`src/rtl/seq_det_pkg.sv`:
```
// Shared constants and helpers for the sequence detector event path.
//   TS_W_DEF  : default bit-position timestamp width
//   DEPTH_DEF : default event FIFO depth (power of two, >= 2)
//   CNT_W_DEF : default saturating match counter width
//   clog2()   : ceiling log2, usable in parameter expressions
package seq_det_pkg;

   localparam int TS_W_DEF  = 8;
   localparam int DEPTH_DEF = 4;
   localparam int CNT_W_DEF = 8;

   function automatic int clog2(input int value);
      int r;
      r = 0;
      while ((1 << r) < value) r++;
      return r;
   endfunction

endpackage

```
`src/rtl/evt_sync_fifo.sv`:
```
// Synchronous FIFO holding event timestamps.
//   clk, reset  : clock, synchronous active-high reset
//   clr         : synchronous soft clear (same effect as reset)
//   push, din   : write request and data; accepted when not full or when a pop frees a slot
//   pop         : remove head; ignored when empty
//   dout        : head entry, read straight out of the storage registers
//   full, empty : occupancy flags
//   level       : occupancy 0..DEPTH
module evt_sync_fifo
   import seq_det_pkg::*;
#(
   parameter  int DEPTH = DEPTH_DEF,
   parameter  int W     = TS_W_DEF,
   localparam int PTR_W = clog2(DEPTH),
   localparam int LVL_W = PTR_W + 1
) (
   input  logic             clk,
   input  logic             reset,
   input  logic             clr,
   input  logic             push,
   input  logic             pop,
   input  logic [W-1:0]     din,
   output logic [W-1:0]     dout,
   output logic             full,
   output logic             empty,
   output logic [LVL_W-1:0] level
);

   logic [W-1:0]     mem [DEPTH];
   logic [PTR_W-1:0] wr_ptr;
   logic [PTR_W-1:0] rd_ptr;
   logic             do_push;
   logic             do_pop;

   assign empty   = (level == '0);
   assign full    = (level == LVL_W'(DEPTH));
   assign do_pop  = pop & ~empty;
   // a pop in the same edge frees the slot, so a full FIFO can still take a push
   assign do_push = push & (~full | do_pop);
   // storage is cleared on reset/clr so the head reads 0 until the first push
   assign dout    = mem[rd_ptr];

   always_ff @(posedge clk) begin
      if (reset || clr) begin
         for (int i = 0; i < DEPTH; i++) mem[i] <= '0;
         wr_ptr <= '0;
         rd_ptr <= '0;
         level  <= '0;
      end else begin
         if (do_push) begin
            mem[wr_ptr] <= din;
            wr_ptr      <= wr_ptr + PTR_W'(1);
         end
         if (do_pop) rd_ptr <= rd_ptr + PTR_W'(1);
         case ({do_push, do_pop})
            2'b10:   level <= level + LVL_W'(1);
            2'b01:   level <= level - LVL_W'(1);
            default: level <= level;
         endcase
      end
   end

endmodule

```
`src/rtl/det_event_logger.sv`:
```
// Timestamps each rising edge of the sequence detector output z and queues the stamps.
//   clk, reset  : clock, synchronous active-high reset (highest priority)
//   en          : stream active; bit position advances and z is sampled
//   clr         : synchronous soft clear of counters, FIFO and overflow
//   z           : detector output, one bit per clock
//   out_valid/out_ready/out_data : timestamp stream from the FIFO head
//   fifo_level  : FIFO occupancy 0..DEPTH
//   event_cnt   : saturating count of all events, dropped ones included
//   overflow    : sticky, set when an event found the FIFO full with no pop
module det_event_logger
   import seq_det_pkg::*;
#(
   parameter  int TS_W  = TS_W_DEF,
   parameter  int DEPTH = DEPTH_DEF,
   parameter  int CNT_W = CNT_W_DEF,
   localparam int LVL_W = clog2(DEPTH) + 1
) (
   input  logic             clk,
   input  logic             reset,
   input  logic             en,
   input  logic             clr,
   input  logic             z,
   output logic             out_valid,
   input  logic             out_ready,
   output logic [TS_W-1:0]  out_data,
   output logic [LVL_W-1:0] fifo_level,
   output logic [CNT_W-1:0] event_cnt,
   output logic             overflow
);

   logic [TS_W-1:0] bit_pos;
   logic            z_q;
   logic            evt;
   logic            fifo_full;
   logic            fifo_empty;
   logic            pop_ok;

   // z_q only follows z while the stream is active, so a pause never fakes an edge
   assign evt       = en & z & ~z_q;
   assign out_valid = ~fifo_empty;
   assign pop_ok    = out_ready & ~fifo_empty;

   // clr reaches the FIFO directly, so an event coincident with clr is discarded
   evt_sync_fifo #(.DEPTH(DEPTH), .W(TS_W)) u_fifo (
      .clk   (clk),
      .reset (reset),
      .clr   (clr),
      .push  (evt),
      .pop   (out_ready),
      .din   (bit_pos),
      .dout  (out_data),
      .full  (fifo_full),
      .empty (fifo_empty),
      .level (fifo_level)
   );

   always_ff @(posedge clk) begin
      if (reset || clr) begin
         bit_pos   <= '0;
         z_q       <= 1'b0;
         event_cnt <= '0;
         overflow  <= 1'b0;
      end else begin
         if (en) begin
            bit_pos <= bit_pos + TS_W'(1);
            z_q     <= z;
         end
         if (evt && (event_cnt != '1)) event_cnt <= event_cnt + CNT_W'(1);
         // a simultaneous pop makes room, so only full-without-pop drops the stamp
         if (evt && fifo_full && !pop_ok) overflow <= 1'b1;
      end
   end

endmodule
```
`config.mk`:
```
export PLATFORM = asap7
export DESIGN_NAME = det_event_logger
export DESIGN_NICKNAME = d
export VERILOG_FILES = /design/src/rtl/seq_det_pkg.sv /design/src/rtl/evt_sync_fifo.sv /design/src/rtl/det_event_logger.sv
export SDC_FILE = /design/constraint.sdc
export NUM_CORES = 1
export LEC_CHECK = 0
export BUFFER_PORTS_ARGS = -buffer_cell BUFx2_ASAP7_75t_R
export CAP_MARGIN = 10
export CELL_PAD_IN_SITES_DETAIL_PLACEMENT = 0
export CELL_PAD_IN_SITES_GLOBAL_PLACEMENT = 1
export CORE_AREA = 1 1 10.1 10.3
export CORNER = WC
export DETAILED_ROUTE_END_ITERATION = 7
export DIE_AREA = 0 0 11.1 11.3
export PLACE_DENSITY_LB_ADDON = 0.1
export RECOVER_POWER = 50
export SYNTH_ARGS = -nofsm -noshare
export SYNTH_HDL_FRONTEND = slang
export SYNTH_SLANG_ARGS = --single-unit
export TNS_END_PERCENT = 5
```
`constraint.sdc`:
```
# times in ps, capacitances in fF
create_clock -name clk -period 530 [get_ports clk]
set_input_delay 26.5 -clock clk [delete_from_list [all_inputs] [get_ports clk]]
set_output_delay 26.5 -clock clk [all_outputs]
set_load 2 [all_outputs]
```
==> results.txt, run 1 <==
----------------------------------------------------
[Clocking]
  Depth of the CTS H-tree ... 3
  Insertion delay of the later-clocked pin in the worst-skew pair ... 94 ps
  CTS tree ... built
  Setup Buffers After CTS ... 0
  Clock buffer count from CTS ... 9
  Clock Sink Count ... slightly below 60
  Deepest clock path buffer count ... 2
  Clock root buffer ... BUFx2
  Clock-pin slew of the registers on the worst-case setup and hold paths ... 47 ps

[Worst setup path]
  Crit path max fanout ... 13
  Endpoint type of the worst setup path ... flop
  Reg-to-reg critical path startpoint ... u_fifo.level[1]
  End of the worst register-to-register path ... u_fifo.mem[2][4]
  Cell count of the worst reg-to-reg path ... 5
  Register-to-register path setup slack ... approximately 45 ps
  Endpoint of the worst setup timing path ... u_fifo.mem[2][4]
  Critical path required time ... 615 ps
  Crit path arrival time ... 570 ps
  Worst setup path startpoint ... u_fifo.level[1]
  Setup CP Type ... flop to flop
  Startpoint types ... flop

[Final layout]
  Area grow syn2layout ... 10.2%
  Total area of multi-input combinational cells ... 19.6 um2
  Fillers ... approximately 500
  Layout Utilization ... 0.537
  Fraction of final layout cells with drive strength greater than 1 ... 0.254
  Number of nets in the final layout ... 340
  Footprint of the flip-flops and latches ... 17.2 um2
  Inserted Diodes ... 0

[Floorplanning]
  Chip Height ... 11.3 um
  Boundary pin count ... 27
  Placement Rows ... 34
  Die area ... 125 um2
  Die X ... between 10 and 15 um
  Effective utilization at floorplan ... 0.488
  Core footprint ... 83.3 um2

[Synth]
  Synth Net Count ... 319
  Area share of the leading cell type in the synthesized netlist ... 0.424
  Synth cell types ... 29
  Most frequent cells after synthesis ... 59 x DFFHQNx1, 33 x INVx1, 27 x NAND2x1
  Post-synth ARST share ... 0
  Flops & latches, synth ... 59
  Most frequently used cell type in the post-synthesis netlist ... DFFHQNx1
  Prevailing post-synth register cell ... DFFHQNx1
  Total of warnings raised by yosys ... 1
  Share of synthesized area occupied by flip-flops and latches ... 0.424
  Number of instances in the synthesized netlist ... 313
  Mapped Area ... 40.6 um2
  Mean instance size in the synthesized netlist ... 0.130 um2
  Cell types with the largest area share after synthesis ... DFFHQNx1 42%, NAND2x1 5.8%, OAI22x1 5.7%, OR3x1 5.6%, AO21x1 4.5%
  Leading area contributor after synthesis ... DFFHQNx1

[Routing]
  Via count of the routed design ... 2623
  Final wirelength ... 701 um
  Violation count after the first detailed-routing iteration ... 46
  DR WL/cell ... 1.72 um
  Vias per cell ... 6.44
  First drt pass iteration count ... 4
  Remaining antenna violation count ... 0
  Number of design rule violations left after detail routing ... 0

[Run status]
  Outcome ... finished, final reports clean

[STA]
  Crit share post-route ... 0.916
  Total Negative Setup Slacks ... 0 ps
  Hold Vio Cnt, Final ... 0
  Setup repair after global routing missed its margin ... no
  Tightest Pin Transition ... 218 ps
  Final setup violation count ... 0
  Number of slew-limit violations in the final report ... 0
  Clock Skew ... between 9 and 10 ps
  Shortest period the worst path allows ... 485 ps
  Worst relative slew slack ... 0.318
  Maximum clock rate ... approximately 2100 MHz
  Worst Hold Slack ... ~8.4 ps

[Pwr]
  Total power per unit cell area ... 4330 nW/um2
  Leakage power total ... 571 nW
  Maximum vdd drop ... 1530 uV

[Global route]
  Wire length of the first global-routing pass ... 1.16 mm
  GRT Residual Overflow ... 0
  GRT Overall Usage ... 0.0732
  Largest net degree at the start of global routing ... 33
  Via count of the first global-routing pass ... 2507

[Hold path]
  Min-Delay Path Class ... primary input to flop

[Placement]
  Hpwl dp ... 495 um
  Final weighted congestion in routability-driven placement ... 0.540
  # port buffers ... 26

[Flow run]
  Max-cap viol count ... 0

----------------------------------------------------
## layout by cell type (no fill, tap or decap)
cell type,n
AND2x2,7
AND3x1,16
AND4x1,3
AND5x1,1
AO21x1,21
AOI21x1,3
BUFx10,1
BUFx2,45
BUFx24,1
BUFx4f,2
DFFHQNx1,58
DFFHQNx2,1
INVx1,35
INVx3,2
INVx5,1
NAND2x1,28
NAND3x1,2
NOR2x1,13
OA211x2,10
OA21x2,4
OAI21x1,14
OAI22x1,16
OR2x2,5
OR3x1,26
OR4x1,16
OR4x2,1
OR5x1,1
XNOR2x2,4
XOR2x2,2
## where the power goes
group | total (mW) | internal, mW | switching (mW)
clock | 0.0798 | 0.0422 | 0.0376
combinational | 0.00958 | 0.00313 | 0.00606
sequential | 0.104 | 0.104 | 0.000652
total | 0.194 | 0.149 | 0.0443
## routing by layer
| layer | GRT usage | routed length, um | part of all wire |
|---|---|---|---|
| M7 | 0 | 0 | 0 |
| M6 | 0 | 0 | 0 |
| M5 | 0.0235 | 13 | 0.019 |
| M4 | 0.0307 | 53 | 0.076 |
| M3 | 0.146 | 342 | 0.49 |
| M2 | 0.157 | 291 | 0.42 |
## kinds of logic after synthesis
family / count (synthesis) / share of synthesized area
buffers and inverters: 61 / 0.0919
XOR/XNOR: 6 / 0.0237
flip-flops: 59 / 0.424
AND/OR/NAND/NOR: 119 / 0.270
AO/OA/AOI/OAI: 68 / 0.190
## registers in the layout, indices dropped and copies added, names as in the netlist, named ones only
| register | flops |
|---|---|
| bit_pos | 8 |
| event_cnt | 8 |
| overflow | 1 |
| u_fifo.level | 3 |
| u_fifo.mem | 32 |
| u_fifo.rd_ptr | 2 |
| u_fifo.wr_ptr | 2 |
| z_q | 1 |
## metrics by stage
| stage | power [mW] | instance area, um2 | setup slack [ps] | instances |
|---|---|---|---|---|
| CTS | 0.195 | 44.8 | 61.3 | 407 |
| finish | 0.194 | 44.7 | 44.6 | 407 |
| global placement | 0.118 | 42.7 | 106 | 386 |
| global route | 0.199 | 44.7 | 24.7 | 407 |
| detailed placement | 0.118 | 42.7 | 98.9 | 386 |
| floorplan | 0.117 | 40.6 | 145 | 313 |
## layout make-up
cell class | count | area share
tap | 68 | 0.0443
sequential | 59 | 0.385
clock buffer | 14 | 0.0358
clock inverter | 2 | 0.00326
multi-input combinational | 193 | 0.438
timing repair buffer | 35 | 0.0570
inverter | 36 | 0.0365
## critical path, stage by stage (launching register included)
cell	delay [ps]
DFFHQNx1	112
INVx1	46
OR4x2	88
NAND2x1	79
OR3x1	111
OAI22x1	39
## timing repair
item                                    CTS  global route
endpoints found under the hold margin     5             0
gates resized for setup                   0             0
endpoints found under the setup margin    0             0
hold buffers                              5             0
## worst min-delay path by stage
stage                   start               to  slack, ps  depth (start not counted)
floorplan                  en       bit_pos[0]         44                          1
global placement           en       bit_pos[0]         79                          2
detailed placement         en       bit_pos[0]         80                          2
CTS                 out_ready  u_fifo.level[0]          4                          4
global route                z              z_q          3                          3
finish              out_ready  u_fifo.level[0]          8                          4
No activity file was read; power rests on OpenSTA's default activity.
==> inputs of run 2 (changes only) <==
--- a/config.mk
+++ b/config.mk
@@ -9,10 +9,10 @@
 export CAP_MARGIN = 10
 export CELL_PAD_IN_SITES_DETAIL_PLACEMENT = 0
 export CELL_PAD_IN_SITES_GLOBAL_PLACEMENT = 1
-export CORE_AREA = 1 1 10.1 10.3
+export CORE_AREA = 1 1 10.4 10.6
 export CORNER = WC
 export DETAILED_ROUTE_END_ITERATION = 7
-export DIE_AREA = 0 0 11.1 11.3
+export DIE_AREA = 0 0 11.4 11.6
 export PLACE_DENSITY_LB_ADDON = 0.1
 export RECOVER_POWER = 50
 export SYNTH_ARGS = -nofsm -noshare
==> constraint.sdc (replaced) <==
# times in ps, capacitances in fF
create_clock -name clk -period 500 [get_ports clk]
set_input_delay 25 -clock clk [delete_from_list [all_inputs] [get_ports clk]]
set_output_delay 25 -clock clk [all_outputs]
set_load 2 [all_outputs]
==> run 2 against run 1 <==
  * Via count rose by 1.2%
  * Clock power is 12% lower
  * Routed wire length increased by 1.7%
  * Core utilization down 3.2 points
  * Total power is 1.1% lower
  * Worst setup slack worse by 19 ps
  * Global-route usage shrank 0.41 points
  * Non-clock buffer count up 1
  * Critical path depth is 2 lower
  * Critical endpoint is now out_data[3]
==> results.txt, run 2 (synthesis results as in run 1) <==
----------------------------------------------------
[Run status]
  Outcome ... finished, final reports clean

[Floorplanning]
  Die area ... 132 um2 (+5.4%)
  Chip Height ... 11.6 um (+2.7%)
  Die X ... 11.4 um (+2.7%)
  Placement Rows ... 35 (+2.9%)
  Boundary pin count ... 27 (unchanged)
  Core footprint ... 88.3 um2 (+6.0%)
  Effective utilization at floorplan ... 0.460 (-0.0276)

[Routing]
  Remaining antenna violation count ... 0 (unchanged)
  DR WL/cell ... 1.74 um (+0.97%)
  First drt pass iteration count ... 4 (unchanged)
  Via count of the routed design ... 2655 (+1.2%)
  Violation count after the first detailed-routing iteration ... 75 (+63%)
  Final wirelength ... 713 um (+1.7%)
  Vias per cell ... 6.48 (+0.48%)
  Number of design rule violations left after detail routing ... 0 (unchanged)

[Global route]
  Wire length of the first global-routing pass ... 1.19 mm (+2.8%)
  Via count of the first global-routing pass ... 2479 (-1.1%)
  GRT Overall Usage ... 0.0691 (-0.00412)
  Largest net degree at the start of global routing ... 33 (unchanged)
  GRT Residual Overflow ... 0 (unchanged)

[Placement]
  Hpwl dp ... 493 um (-0.36%)
  Final weighted congestion in routability-driven placement ... 0.542 (+0.33%)
  # port buffers ... 26 (unchanged)
  Number of placed instances with taps included ... 388 (+0.52%)

[Hold path]
  Launch instance of the worst min-delay path ... out_ready
  Min-Delay Path Class ... primary input to flop

[Clocking]
  Clock root buffer ... BUFx2
  Depth of the CTS H-tree ... 3 (unchanged)
  PostCTS Resize Cnt ... 0 (unchanged)
  CTS tree ... built
  Clock Sink Count ... 59 (unchanged)
  Clock-pin slew of the registers on the worst-case setup and hold paths ... 47 ps (about the same)
  Setup Buffers After CTS ... 0 (unchanged)
  Clock buffer count from CTS ... 9 (unchanged)
  Insertion delay of the later-clocked pin in the worst-skew pair ... 93 ps (about the same)
  Deepest clock path buffer count ... 2 (unchanged)

[STA]
  Worst relative slew slack ... 0.291 (-0.0271)
  Shortest period the worst path allows ... 475 ps
  Tightest Pin Transition ... 227 ps (+8.67 ps)
  Crit share post-route ... 0.949
  Hold Vio Cnt, Final ... 0 (unchanged)
  Number of slew-limit violations in the final report ... 0 (unchanged)
  Maximum clock rate ... around 2100 MHz
  Total Negative Setup Slacks ... 0 ps (unchanged)
  Final setup violation count ... 0 (unchanged)
  Setup repair after global routing missed its margin ... no
  Clock Skew ... 10.1 ps (+0.140 ps)

[Final layout]
  Area grow syn2layout ... 9.88%
  Leading cell types in the layout, fill and taps excluded ... 58 x DFFHQNx1, 45 x BUFx2, 35 x INVx1, 27 x NAND2x1, 26 x OR3x1
  Footprint of the flip-flops and latches ... 17.2 um2 (unchanged)
  Fraction of final layout cells with drive strength greater than 1 ... 0.259 (+0.00514)
  Max FFs per register ... 32 (unchanged)
  Fillers ... 496 (+1.0%)
  Total area of multi-input combinational cells ... 19.7 um2 (+0.30%)
  Most common library cell in the layout ignoring fill and taps ... DFFHQNx1
  Registers with the highest flip-flop counts ... u_fifo.mem (32), bit_pos (8), event_cnt (8)
  Inserted Diodes ... 0 (unchanged)
  Number of nets in the final layout ... 341 (+0.29%)
  Final non-filler cell total ... 410 (+0.74%)
  Register name with the most flops ... u_fifo.mem

[Worst setup path]
  Startpoint types ... flop
  Crit path largest cell delay ... 186 ps (+74 ps)
  Endpoint of the worst setup timing path ... out_data[3]
  End of the worst register-to-register path ... u_fifo.mem[2][2]
  Endpoint type of the worst setup path ... primary output
  Register-to-register path setup slack ... 50 ps (+5 ps)
  Critical path required time ... 475 ps (-140 ps)
  Reg-to-reg critical path startpoint ... u_fifo.level[1]
  Cell count of the worst reg-to-reg path ... 5 (unchanged)
  Crit path max fanout ... 32 (+19)
  Setup CP Type ... flop to primary output
  Crit path arrival time ... 450 ps (-121 ps)
  Sequence of cells on the critical path ... OA211x2 > AO21x1 > BUFx2
  Master of the slowest instance on the critical path ... DFFHQNx2

[Pwr]
  Post-layout power ... 0.192 mW (-1.1%)
  Leakage power total ... 564 nW (-1.1%)
  Total power per unit cell area ... 4290 nW/um2 (-0.82%)
  Maximum vdd drop ... 1190 uV (-22%)

[Flow run]
  Max-cap viol count ... 0 (unchanged)

----------------------------------------------------
-- run 2: changes by cell type in the layout (fill, tap and decap cells not counted), sizes merged --
cell  change
INV       +1
-- run 2: layer usage --
layer,vias up,share of wire,global-route usage,wire length [um]
M7,-,0,0,0
M6,0,0,0,0
M5,0,0.024,0.0252,17
M4,21,0.055,0.0189,39
M3,103,0.49,0.135,352
M2,1422,0.42,0.158,303
M1,1109,-,-,-
-- run 2: worst min-delay path by stage --
stage | cells past startpoint | to | slack (ps)
2_1_floorplan | 1 | bit_pos[0] | 42
3_3_place_gp | 2 | bit_pos[0] | 77
3_5_place_dp | 2 | bit_pos[0] | 77
4_1_cts | 4 | u_fifo.level[2] | 3
5_1_grt | 4 | u_fifo.level[2] | 0.8
6_report | 4 | u_fifo.level[2] | 8
-- run 2: what timing repair did --
action                                  4_1_cts  5_1_grt
hold endpoints to repair                      6        0
endpoints found under the setup margin        0        0
hold buffers                                  6        0
-- run 2: metrics by stage --
step                 util  setup WS (ps)  hold WS [ps]  instance area, um2
finish              0.505           25.5          8.45                44.6
global route        0.505          0.112         0.814                44.6
CTS                 0.506           23.0          2.93                44.7
detailed placement  0.485           68.8          77.1                42.8
global placement    0.485           74.5          76.7                42.8
floorplan               -            115          42.1                40.6
-- run 2: power by group --
group / internal, mW / switching (mW) / total [mW]
clock network: 0.0311 / 0.0395 / 0.0706
registers: 0.110 / 0.000712 / 0.111
logic: 0.00344 / 0.00647 / 0.0103
total: 0.144 / 0.0467 / 0.192
-- run 2: critical path: cells and delay by family, from the launching register on --
kind	cells	cell delay [ps]
buffers and inverters	1	35
AOI/OAI and AO/OA	2	125
DFF	1	186
-- run 2: area by class of cell --
type	count	area share
timing repair buffer	36	0.0588
tap	70	0.0458
clock inverter	3	0.00490
multi-input combinational	193	0.441
clock buffer	13	0.0271
sequential	59	0.386
inverter	36	0.0366
==> inputs of run 3 (changes only) <==
--- a/config.mk
+++ b/config.mk
@@ -9,10 +9,10 @@
 export CAP_MARGIN = 10
 export CELL_PAD_IN_SITES_DETAIL_PLACEMENT = 0
 export CELL_PAD_IN_SITES_GLOBAL_PLACEMENT = 1
-export CORE_AREA = 1 1 10.4 10.6
+export CORE_AREA = 1 1 10.9 11.1
 export CORNER = WC
 export DETAILED_ROUTE_END_ITERATION = 7
-export DIE_AREA = 0 0 11.4 11.6
+export DIE_AREA = 0 0 11.9 12.1
 export PLACE_DENSITY_LB_ADDON = 0.1
 export RECOVER_POWER = 50
 export SYNTH_ARGS = -nofsm -noshare
==> constraint.sdc (replaced) <==
# times in ps, capacitances in fF
create_clock -name clk -period 399 [get_ports clk]
set_input_delay 19.95 -clock clk [delete_from_list [all_inputs] [get_ports clk]]
set_output_delay 19.95 -clock clk [all_outputs]
set_load 2 [all_outputs]
==> run 3 against run 2 <==
  * The run now ends with setup timing unresolved
  * Combinational power grew 46%
  * Non-clock buffer count grew 28
  * Highest routed layer unchanged
  * Core utilization shrank 1.7 points
  * Count of clock-buffer cells in the layout up 2
  * Sequential share of layout area shrank 2.7 points
  * Largest cell class unchanged
  * Sequential power rose by 24%
  * Routed wire length grew 5.2%
  * Final cell count up 7.8%
==> results.txt, run 3 (synthesis results as in run 1) <==
----------------------------------------------------
[Run status]
  Outcome ... finished with violations
  Failing checks ... setup timing

[Worst setup path]
  Critical path required time ... 379 ps (-96 ps)
  Register-to-register path setup slack ... 5 ps (-45 ps)
  Crit path max fanout ... 6 (-81%)
  Reg-to-reg critical path startpoint ... u_fifo.level[0]
  Endpoint type of the worst setup path ... primary output
  Setup CP Type ... flop to primary output
  Crit path arrival time ... 386 ps (-64 ps)
  Startpoint types ... flop
  End of the worst register-to-register path ... u_fifo.mem[2][2]
  Cell count of the worst reg-to-reg path ... 5 (unchanged)

[Floorplanning]
  Effective utilization at floorplan ... 0.414 (-0.0464)
  Boundary pin count ... 27 (unchanged)
  Chip Height ... 12.1 um (+4.3%)
  Placement Rows ... 37 (+5.7%)
  Die area ... 144 um2 (+8.9%)
  Core footprint ... 98.2 um2 (+11%)
  Die X ... 11.9 um (+4.4%)

[STA]
  Number of slew-limit violations in the final report ... 0 (unchanged)
  Crit share post-route ... 1.02
  Clock Skew ... 8.08 ps (-1.98 ps)
  Worst Hold Slack ... 9.81 ps (+1.36 ps)
  Total Negative Setup Slacks ... -12.1 ps (-12.1 ps)
  Tightest Pin Transition ... 148 ps (-78.8 ps)
  Maximum clock rate ... 2460 MHz
  Shortest period the worst path allows ... 406 ps
  Worst relative slew slack ... 0.537 (+0.246)
  Worst path setup slack after routing ... -6.85 ps (-32.3 ps)
  Hold Vio Cnt, Final ... 0 (unchanged)
  Setup repair after global routing missed its margin ... yes
  Final setup violation count ... 3 (+3)

[Clocking]
  Insertion delay of the later-clocked pin in the worst-skew pair ... 92 ps (about the same)
  Clock-pin slew of the registers on the worst-case setup and hold paths ... 47 ps (about the same)
  CTS tree ... built
  Clock Sink Count ... 59 (unchanged)
  Depth of the CTS H-tree ... 3 (unchanged)
  Clock root buffer ... BUFx2
  Deepest clock path buffer count ... 2 (unchanged)
  Clock buffer count from CTS ... 9 (unchanged)

[Final layout]
  Number of nets in the final layout ... 369 (+8.2%)
  Non-Filler Cell Area, Final ... 48.0 um2 (+7.6%)
  Fillers ... 518 (+4.4%)
  Max FFs per register ... 32 (unchanged)
  Area grow syn2layout ... 18.2%
  Register name with the most flops ... u_fifo.mem
  Leading cell types in the layout, fill and taps excluded ... 62 x BUFx2, 58 x DFFHQNx1, 34 x INVx1, 27 x NAND2x1, 26 x OR3x1
  Inserted Diodes ... 0 (unchanged)
  Fraction of final layout cells with drive strength greater than 1 ... 0.329 (+0.0700)
  Registers with the highest flip-flop counts ... u_fifo.mem (32), bit_pos (8), event_cnt (8)
  Most common library cell in the layout ignoring fill and taps ... BUFx2
  Final non-filler cell total ... 442 (+7.8%)

[Hold path]
  Worst Hold Endpoint ... event_cnt[7]
  Launch instance of the worst min-delay path ... reset
  Count of cells along the worst hold path ... 4 (unchanged)
  Min-Delay Path Class ... primary input to flop

[Pwr]
  Switching power as a share of total power ... 0.221 (-0.0233)
  Cell-internal power ... 0.211 mW (+47%)
  Total power per unit cell area ... 5670 nW/um2 (+32%)
  Leakage power total ... 643 nW (+14%)
  Share of total power in sequential cells ... 0.509 (-0.069)
  Portion of total power attributed to the clock network ... 0.436 (+0.067)
  Maximum vdd drop ... 2400 uV (+100%)
  Combinational share of power ... 0.055 (about the same)
  Switch Pwr ... 0.0600 mW (+28%)

[Global route]
  Wire length of the first global-routing pass ... 1.23 mm (+2.8%)
  Via count of the first global-routing pass ... 2556 (+3.1%)
  Largest net degree at the start of global routing ... 26 (-21%)
  GRT Residual Overflow ... 0 (unchanged)
  GRT Overall Usage ... 0.0675 (-0.00163)

[Placement]
  Hpwl dp ... 540 um (+9.4%)
  Post-placement cell area ... 44.7 um2 (+4.4%)
  Number of placed instances with taps included ... 413 (+6.4%)
  # port buffers ... 26 (unchanged)
  Final weighted congestion in routability-driven placement ... 0.533 (-1.7%)

[Routing]
  Via count of the routed design ... 2734 (+3.0%)
  Final wirelength ... 750 um (+5.2%)
  Number of design rule violations left after detail routing ... 0 (unchanged)
  Vias per cell ... 6.19 (-4.5%)
  DR WL/cell ... 1.70 um (-2.4%)
  Wl on M2 ... 330 um (+8.9%)
  Violation count after the first detailed-routing iteration ... 42 (-44%)
  Routed M4 length ... 44 um (+13%)
  Amount of wire on M3 after detailed routing ... 358 um (+1.7%)
  First drt pass iteration count ... 3 (-1)
  Remaining antenna violation count ... 0 (unchanged)

[Flow run]
  Max-cap viol count ... 0 (unchanged)

----------------------------------------------------
run 3: changes by cell type in the layout (fill, tap and decap cells not counted), moves of 2 or more:
cell / before / now
BUFx10: 1 / 3
BUFx2: 45 / 62
OR4x1: 16 / 14
BUFx3: 0 / 9
BUFx4f: 3 / 1
OR4x2: 1 / 3
run 3: power groups by stage:
stage	sequential [mW]	clock (mW)	combinational, mW
3_3_place_gp	0.144	0	0.0138
3_5_place_dp	0.144	0	0.0137
5_1_grt	0.138	0.125	0.0159
4_1_cts	0.138	0.120	0.0151
6_report	0.138	0.119	0.0150
2_1_floorplan	0.144	0	0.0114
run 3: metal layers:
metal  GRT usage  share of wire
M2         0.159           0.44
M3         0.128           0.48
M4        0.0245          0.059
M5        0.0196          0.021
M6             0              0
M7             0              0
run 3: worst max-delay path by stage:
stage	slack, ps	end	cells after the start
after global placement	12	u_fifo.mem[0][3]	5
after CTS	-10	out_data[2]	5
after detailed placement	11	u_fifo.mem[0][2]	5
final	-7	out_data[4]	5
after global routing	-24	out_data[4]	5
after floorplan	14	u_fifo.mem[2][0]	6
run 3: what timing repair did:
item / CTS / global route
pin swaps: 0 / 8
hold buffers: 11 / 0
hold endpoints to repair: 6 / 0
setup buffers: 2 / 0
gates resized for setup: 7 / 6
endpoints found under the setup margin: 7 / 41
run 3: critical path, cell delays in order (launching register included):
cell and delay [ps]:
DFFHQNx2 111, BUFx3 47, NAND2x1 14, OA211x2 52, AO21x1 35, BUFx2 34
run 3: layout make-up:
type	instances	area, um2	share of cell area
tap	74	2.16	0.0450
sequential	59	17.2	0.359
inverter	36	1.66	0.0346
timing repair buffer	64	5.10	0.106
multi-input combinational	193	19.9	0.414
clock inverter	1	0.0729	0.00152
clock buffer	15	1.90	0.0395
run 3: stage by stage:
step | setup slack, ps | power (mW) | utilization
4_1_cts | -9.74 | 0.274 | 0.487
5_1_grt | -23.5 | 0.279 | 0.489
3_5_place_dp | 10.6 | 0.158 | 0.455
6_report | -6.85 | 0.272 | 0.489
2_1_floorplan | 13.7 | 0.156 | -
3_3_place_gp | 12.1 | 0.158 | 0.455
